**src/rtl/bcd_time_ascii_tx.sv**
```systemverilog
// Serialises six latched BCD time digits into an ASCII frame
// "HH.MM.SS|" (plus optional LF) over a valid/ready byte stream.
module bcd_time_ascii_tx #(
  parameter bit         TERM_EN = 1'b1,
  parameter logic [7:0] SEP     = 8'h2E
) (
  input  logic       clk,
  input  logic       reset,
  input  logic       start,
  input  logic [3:0] ms_hr,
  input  logic [3:0] ls_hr,
  input  logic [3:0] ms_min,
  input  logic [3:0] ls_min,
  input  logic [3:0] ms_sec,
  input  logic [3:0] ls_sec,
  output logic [7:0] tx_data,
  output logic       tx_valid,
  input  logic       tx_ready,
  output logic       busy,
  output logic       done,
  output logic       bad_digit
);

  localparam logic [0:0] S_IDLE = 1'b0;
  localparam logic [0:0] S_SEND = 1'b1;

  localparam logic [3:0] LAST_IDX = TERM_EN ? 4'd9 : 4'd8;

  localparam logic [7:0] BAR = 8'h7C;
  localparam logic [7:0] LF  = 8'h0A;
  localparam logic [7:0] QM  = 8'h3F;

  logic [0:0]      state_q, state_d;
  logic [3:0]      idx_q, idx_d;
  logic [5:0][3:0] dig_q, dig_d;
  logic            done_q, done_d;
  logic            bad_q, bad_d;

  logic [5:0][3:0] dig_in;
  logic            in_bad;
  logic            fire;
  logic [7:0]      byte_sel;

  // Index 0 is the first digit on the wire (ms_hr).
  assign dig_in = {ls_sec, ms_sec, ls_min, ms_min, ls_hr, ms_hr};

  function automatic logic [7:0] to_ascii(input logic [3:0] d);
    return (d <= 4'd9) ? (8'h30 + {4'h0, d}) : QM;
  endfunction

  always_comb begin
    in_bad = 1'b0;
    for (int i = 0; i < 6; i++) begin
      if (dig_in[i] > 4'd9) in_bad = 1'b1;
    end
  end

  assign tx_valid = (state_q == S_SEND);
  assign busy     = tx_valid;
  assign done     = done_q;
  assign bad_digit = bad_q;
  assign fire     = tx_valid & tx_ready;

  always_comb begin
    state_d = state_q;
    idx_d   = idx_q;
    dig_d   = dig_q;
    bad_d   = bad_q;
    done_d  = 1'b0;
    unique case (state_q)
      S_IDLE: begin
        if (start) begin
          dig_d   = dig_in;
          bad_d   = in_bad;
          idx_d   = 4'd0;
          state_d = S_SEND;
        end
      end
      S_SEND: begin
        if (fire) begin
          if (idx_q == LAST_IDX) begin
            idx_d   = 4'd0;
            done_d  = 1'b1;
            state_d = S_IDLE;
          end else begin
            idx_d = idx_q + 4'd1;
          end
        end
      end
      default: state_d = S_IDLE;
    endcase
  end

  always_comb begin
    byte_sel = 8'h00;
    unique case (idx_q)
      4'd0:    byte_sel = to_ascii(dig_q[0]);
      4'd1:    byte_sel = to_ascii(dig_q[1]);
      4'd2:    byte_sel = SEP;
      4'd3:    byte_sel = to_ascii(dig_q[2]);
      4'd4:    byte_sel = to_ascii(dig_q[3]);
      4'd5:    byte_sel = SEP;
      4'd6:    byte_sel = to_ascii(dig_q[4]);
      4'd7:    byte_sel = to_ascii(dig_q[5]);
      4'd8:    byte_sel = BAR;
      default: byte_sel = LF;
    endcase
  end

  assign tx_data = tx_valid ? byte_sel : 8'h00;

  always_ff @(posedge clk) begin
    if (reset) begin
      state_q <= S_IDLE;
      idx_q   <= 4'd0;
      dig_q   <= '0;
      done_q  <= 1'b0;
      bad_q   <= 1'b0;
    end else begin
      state_q <= state_d;
      idx_q   <= idx_d;
      dig_q   <= dig_d;
      done_q  <= done_d;
      bad_q   <= bad_d;
    end
  end

endmodule

```
**config.mk**
```make
export PLATFORM = ihp-sg13g2
export DESIGN_NAME = bcd_time_ascii_tx
export DESIGN_NICKNAME = d
export VERILOG_FILES = /design/src/rtl/bcd_time_ascii_tx.sv
export SDC_FILE = /design/constraint.sdc
export NUM_CORES = 1
export LEC_CHECK = 0
export ABC_AREA = 1
export BUFFER_PORTS_ARGS = -buffer_cell sg13g2_buf_2
export CAP_MARGIN = 20
export CORE_ASPECT_RATIO = 0.5
export CORE_MARGIN = 20
export CORE_UTILIZATION = 25
export DETAILED_ROUTE_END_ITERATION = 16
export GPL_TIMING_DRIVEN = 0
export SLEW_MARGIN = 30
export SYNTH_ARGS = -nofsm -noshare
export SYNTH_HDL_FRONTEND = slang
export SYNTH_SLANG_ARGS = --single-unit
export TNS_END_PERCENT = 50
```
**constraint.sdc**
```tcl
create_clock -name clk -period 0.8 [get_ports clk]
set_input_delay 0.12 -clock clk [delete_from_list [all_inputs] [get_ports clk]]
set_output_delay 0.12 -clock clk [all_outputs]
set_load 0.02 [all_outputs]
```
==> results summary, run 1 <==
The run finished, with violations left. The checks that failed: setup timing. The repair_antennas step left the layout with diodes totalling 0. The number of max-fanout violations in the final report is 0. Power spread over the standard cell area amounts to 910 nW/um2.

The floorplan die height is 122 um. The combinational family with the most area after synthesis is compound AO/OA/AOI/OAI gates. The sequential cell area fraction in the yosys report came out at 45.3%.

The startpoint identified for the worst register-to-register timing path is busy. The tap cell instance count is 0. The critical path data required time is 680 ps. The number of failing setup endpoints in the final timing report came out at 31. The number of buffers between clock root and the deepest sink is 2.

The worst setup slack after layout is -353 ps. The portion of total power attributed to sequential cells is 55.1%. For this run, the number of Yosys warnings is 1. The share of synthesized cell area in and, or, nand and nor gates is 21.6%. The timing endpoint of the critical path is tx_data[0]. The I/O pin total came out at 40. Across all layers, the routed design uses 1843 vias.

The internal power summed over all cells came out at 0.00333 W. The total of max-cap violations came out at 0. Combinational logic is responsible for 11.2% of the overall power. For this run, the leading register cell type out of synthesis is dfrbpq_1. Subtracting the final worst setup slack from the clock period gives 1150 ps.

The cell area that synthesis handed to floorplanning was 3350 um2. The leakage component of the power came out at 504 nW. The depth of the worst register-to-register path is 7.

The number of synthesized register bits came out at 31. Summing the areas of all compound-gate instances in the mapped netlist gives 23.8% of the synthesized area. The proportion of total power due to net switching came out at 19.3%.

The CTS buffer count is 9. After synthesis, the cell types taking the most area are dfrbpq_1, a21oi_1, o21ai_1, nor2_1, inv_1. The number of hold violations in the final report came to 0.

The total of buffers placed on input and output ports is 38. In this run the critical register-to-register path is captured at dig_q[12]. The share of cells above drive strength 1 is 29.6%. The clock group share of total power is 33.7%. TritonCTS built the clock tree.

The commonest non-fill, non-tap cell in the layout is o21ai_1. The clock transition at the registers of the reported paths came out at 20 ps. After detailed routing, the Metal4 layer carries 190 um of wire. The remaining number of nets flagged by the antenna check after routing came out at 0. The mux share of post-synthesis cell area came out at 0%. The top cell type by area accounts for 45.3% of the synthesized area.

From left edge to right edge, the die measures 204 um. Leaving out fill and tap cells, the most frequent cells in the layout are o21ai_1, buf_2, a21oi_1. The xor and xnor area share after synthesis is 0%. The final layout net count is 378.

In this run the power spent charging and discharging nets is 0.000797 W. The remaining routing DRC violations came out at 0. The normalized max-slew margin is 93.2%. The ratio of routed vias to standard cells is 5.19. The final critical path takes up 144% of the cycle. The actual slew at the worst max-slew pin came out at 170 ps. The number of placement rows is 20. The core footprint came out at 12300 um2.

STA puts the critical path data arrival time at 1030 ps. The critical path class is reg -> out. In this run, placement finished with an instance count of 326. The detailed router used layers up to and including Metal4. The final setup skew came out at 3.57 ps. The final hold slack is 96.7 ps. The total half-perimeter wirelength after legalization and detailed placement came out at 6.28 mm. After the first detailed-routing iteration, the DRC count stood at 55. In the final routing, the length of wire on Metal2 measures 4.31 mm. The total negative slack for setup checks is -3640 ps. Tracing the worst setup path back leads to its startpoint at idx_q[2]. The total overflow reported by the global router came out at 0. The top cell type by total area after synthesis is dfrbpq_1. Once the floorplan was initialized, standard cells occupied 27.1% of the core. The kind of path behind the tightest hold check is in -> reg. The global router's overall resource usage is 4.45%. VDD sags by at most 10.9 mV. The detailed-route wire length is 7.95 mm.

The clock latency at the later pin of the worst-skew pair came out at 170 ps. The number of standard cells after synthesis is 250. The worst setup path is launched from a flop.

The area overhead of the layout relative to synthesis came out at 35.5%. For this design, the sink count on the clock tree is 31. The count of cell types in the netlist is 23. The die covers 24800 um2. The root cell of the clock tree is buf_8.

The worst setup path is captured at an output pin. Entering global routing, the biggest net connects 9 pins. In this run the worst path has a maximum fanout of 6. At the end of routability-driven placement, the weighted congestion stood at 0.482. The count of final max-slew check failures came out at 0.

For flop-to-flop paths, the worst setup slack is -100 ps. The via count of the first global-routing pass came out at 1855. The initial antenna violation count came out at 0. Dividing the synthesized area by the synthesized cell count gives 13.4 um2. The clock tree synthesis step divided the H-tree into 3 levels.

The Metal3 wire length came out at 3.45 mm. The maximum operating frequency is 867 MHz. The final instance count without filler cells is 355.

Setup repair after global routing could not meet its margin everywhere. The number of iterations in the first detailed-routing pass is 4. The detail-routed net length per standard cell is 22.4 um. The first-pass GRT wire length came out at 12.0 mm. The number of hold-repair buffers added at the cts stage came out at 0.
[power groups by stage]
stage          Sequential [W]  Combinational (W)  Clock [W]
4_1_cts               0.00228           0.000440    0.00142
3_5_place_dp          0.00229           0.000391          0
5_1_grt               0.00228           0.000517    0.00150
2_1_floorplan         0.00228           0.000233          0
6_report              0.00228           0.000464    0.00139
3_3_place_gp          0.00229           0.000373          0
[critical path: stages, from the launching register on]
cell and delay (ps):
dfrbpq_2 220, inv_2 50, nor2_2 110, nand2_2 110, a21oi_1 100, nor2_1 50
nor2b_2 90, nor2b_2 60, buf_8 80
[synthesized netlist by cell type (2+ instances only)]
| master | count |
|---|---|
| a21oi_1 | 46 |
| o21ai_1 | 42 |
| nor2_1 | 37 |
| dfrbpq_1 | 31 |
| inv_1 | 29 |
| nand2_1 | 13 |
| nand2_2 | 9 |
| nor2_2 | 7 |
| inv_2 | 6 |
| nand3_1 | 4 |
| nor2b_1 | 4 |
| buf_1 | 3 |
| buf_2 | 3 |
| buf_4 | 3 |
| nor3_1 | 3 |
| and2_1 | 2 |
| nor2b_2 | 2 |
[what timing repair did]
action | 4_1_cts | 5_1_grt
gates resized for setup | 23 | 11
pin swaps | 5 | 7
setup buffers | 6 | 7
setup endpoints to repair | 34 | 35
[kinds of logic after synthesis]
logic type             count (synthesis)
AOI/OAI and AO/OA                     88
buffers and inverters                 44
DFF                                   31
other                                  2
and+or+nand+nor                       85
[flip-flops by register name (all words and copies together) (netlist names)]
name	cells
busy	1
dig_q	24
idx_q	4
bad_digit	1
done	1
[metrics by stage]
step / setup slack [ps] / cell area, um2 / power [W] / utilization [%]
finish: -353 / 4540 / 0.00413 / 36.8
global route: -412 / 4540 / 0.00430 / 36.8
CTS: -336 / 4430 / 0.00414 / 35.9
detailed placement: -545 / 3990 / 0.00268 / 32.4
global placement: -174 / 3930 / 0.00266 / 31.9
floorplan: -14.2 / 3590 / 0.00251 / -
[per-layer routing]
| layer | vias to the layer above | GRT usage (%) |
|---|---|---|
| Metal1 | 1015 | - |
| Metal5 | - | 0 |
| Metal4 | 0 | 0 |
| Metal3 | 35 | 6.92 |
| Metal2 | 793 | 11.6 |
[cell type report]
class	count	area, um2
tie	32	232
timing repair buffer	59	626
clock buffer	15	256
inverter	35	205
buffer	9	102
clock inverter	1	5.44
multi-input combinational	173	1580
fill	840	7800
sequential	31	1530
[how the worst min path moves through the flow]
stage / depth (start not counted) / from / slack (ps) / to
4_1_cts: 2 / reset / 90 / idx_q[3]
5_1_grt: 2 / reset / 90 / idx_q[3]
6_report: 2 / reset / 100 / idx_q[3]
2_1_floorplan: 1 / reset / 170 / idx_q[1]
3_5_place_dp: 2 / reset / 270 / idx_q[3]
3_3_place_gp: 2 / reset / 270 / idx_q[3]
Note: power is estimated with default switching activity, not from simulation.
==> run 2: changes to the inputs <==
CTS_BUF_LIST = sg13g2_buf_4 sg13g2_buf_8   (was not set)
==> run 2 against run 1 <==
Against the previous run: the run still ends with setup timing unresolved; clock power shrank 4%; die area stayed put; flip-flop and latch count is the same; sequential power about the same; clock skew barely moved; setup slack about the same; utilization decreased by 0.088 points; worst hold slack is essentially flat; largest power group unchanged.
==> results summary, run 2 (synthesis gave the netlist of run 1 again) <==
The CTS buffer count came out at 9. For this run, design rule violations remaining after detail routing come to 0. The final antenna diode count came out at 0.

The clock arrives with 3.54 ps of skew. The floorplan die height came out at 122 um. The post-route fraction of the period consumed by the critical path is 144%.

The detailed-route wire length came out at 7.96 mm. Power spread over the standard cell area amounts to 899 nW/um2. The library cells used most frequently in the layout, excluding fill and tap cells, are o21ai_1, buf_2, a21oi_1. The routability congestion estimate is 0.482. Summed over all layers, the global routing overflow is 0. Metal2 is the most crowded layer. The final instance count without filler cells came out at 355. dig_q holds more flip-flops than any other register. At the worst endpoint, the arrival time is 1030 ps. In the global route stage, Metal2 resource usage came out at 11.4%.

The total of buffers placed on input and output ports came out at 38. Global routing used 6.95% of the available Metal3 tracks. Headroom to the max-slew limit came out at 93.2%. The area overhead of the layout relative to synthesis came out at 35.2%. The floorplan step set the die width to 204 um. The post-layout minimum cycle time is 1150 ps. The min-delay analysis places its worst path in the category in -> reg.

The count of final max-slew check failures is 0. The die covers 24800 um2. After layout, the design draws a total of 0.00407 W.

Once placement completed, the tool counted placed cells totaling 326. The ratio of routed vias to standard cells is 5.25. The total of max-cap violations is 0. The largest fanout on the critical path is 6.

The worst setup path is of the reg -> out kind. After the first detailed-routing iteration, the DRC count stood at 66. The critical path data required time is 680 ps. The H-tree depth is 3.

In this run the remaining antenna-violating nets after routing total 0. The I/O pin total is 40. The run finished, with violations left. After detailed routing, the average wire length per cell comes to 22.4 um. The flow inserted 0 tap cells. The worst setup path is launched from a flop.

The initial core utilization is 27.1%. The core footprint is 12300 um2. Cells with a size suffix above 1 make up 29.6% of the layout. The final layout net count is 378. The global router's overall resource usage is 4.45%. The Metal4 usage came out at 0.0938%. The pre-CTS setup slack came out at -545 ps. The total half-perimeter wirelength after legalization and detailed placement came out at 6.28 mm. Leaving out fill and tap cells, the most frequent cell in the layout is o21ai_1. Setup repair after global routing could not meet its margin everywhere.

The total vias in the final route is 1862. The root cell of the clock tree is buf_8. The worst setup path is captured at an output pin.

For this design the static power due to leakage is 505 nW. The number of flip-flops under the largest register name is 24. The clock transition at the registers of the reported paths is 20 ps. Setup slack on the critical path of the routed design comes to -353 ps. The number of iterations in the first detailed-routing pass is 4. Derived from the worst setup path, the maximum achievable clock frequency is 867 MHz. Counting every sink on the clock net gives 31.

The number of hold violations in the final report is 0. The largest registers in the layout are dig_q: 24 flops, idx_q: 4 flops. The floorplan has 20 rows. TritonCTS built the clock tree.

Entering global routing, the biggest net connects 9 pins. The number of hold-repair buffers added at the cts stage is 0. The number of max-fanout violations in the final report came out at 0. The number of buffers between clock root and the deepest sink is 2. The actual slew at the worst max-slew pin is 170 ps.

The maximum resistive drop on vdd is 10.9 mV. The via count of the first global-routing pass is 1871. The number of failing setup endpoints in the final timing report came out at 31. The final reports fail on setup timing. The clock latency at the later pin of the worst-skew pair is 170 ps. The first-pass GRT wire length came out at 12.0 mm. The initial antenna violation count came out at 0.
[run 2: final cells by class]
class	instances	area (um2)
fillers	841	7810
multi-input cells	173	1580
flip-flops and latches	31	1530
repair buffers	59	626
tie cells	32	232
clock buffers	9	212
inverters	35	205
plain buffers	9	102
clock inverters	7	38.1
[run 2: report_power, final]
| group | internal [W] | switching [W] | total [W] |
|---|---|---|---|
| logic | 0.000200 | 0.000262 | 0.000462 |
| clock network | 0.000850 | 0.000483 | 0.00133 |
| registers | 0.00222 | 0.0000537 | 0.00228 |
| total | 0.00327 | 0.000799 | 0.00407 |
[run 2: critical path, stage by stage, from the launching register on]
cell      delay (ps)
dfrbpq_2         220
inv_2             50
nor2_2           110
nand2_2          110
a21oi_1          100
nor2_1            50
nor2b_2           90
nor2b_2           60
buf_8             80
[run 2: routing by layer]
layer | part of all wire, % | wire, um
Metal2 | 53 | 4190
Metal3 | 44 | 3470
Metal5 | 0 | 0
Metal4 | 3.7 | 297
[run 2: what timing repair did]
item / CTS / global route
setup endpoints to repair: 34 / 36
hold endpoints to repair: 0 / 0
pin swaps: 5 / 7
gates resized for setup: 23 / 11
setup buffers: 6 / 7
[run 2: per-stage QoR]
| stage | setup TNS, ps | util [%] | cell area, um2 | hold WS [ps] |
|---|---|---|---|---|
| 2_1_floorplan | -21.4 | - | 3590 | 173 |
| 3_3_place_gp | -2240 | 31.9 | 3930 | 273 |
| 3_5_place_dp | -10880 | 32.4 | 3990 | 272 |
| 4_1_cts | -4350 | 35.8 | 4420 | 86.2 |
| 5_1_grt | -5620 | 36.7 | 4530 | 94.9 |
| 6_report | -3580 | 36.7 | 4530 | 96.5 |
[run 2: path summary, 6_finish.rpt]
kind,startpoint,endpoint,slack [ps],depth (start not counted)
max,idx_q[2],tx_data[0],-350,8
min,reset,idx_q[3],100,2
max reg2reg,busy,dig_q[4],-100,7
min reg2reg,dig_q[4],dig_q[4],290,2
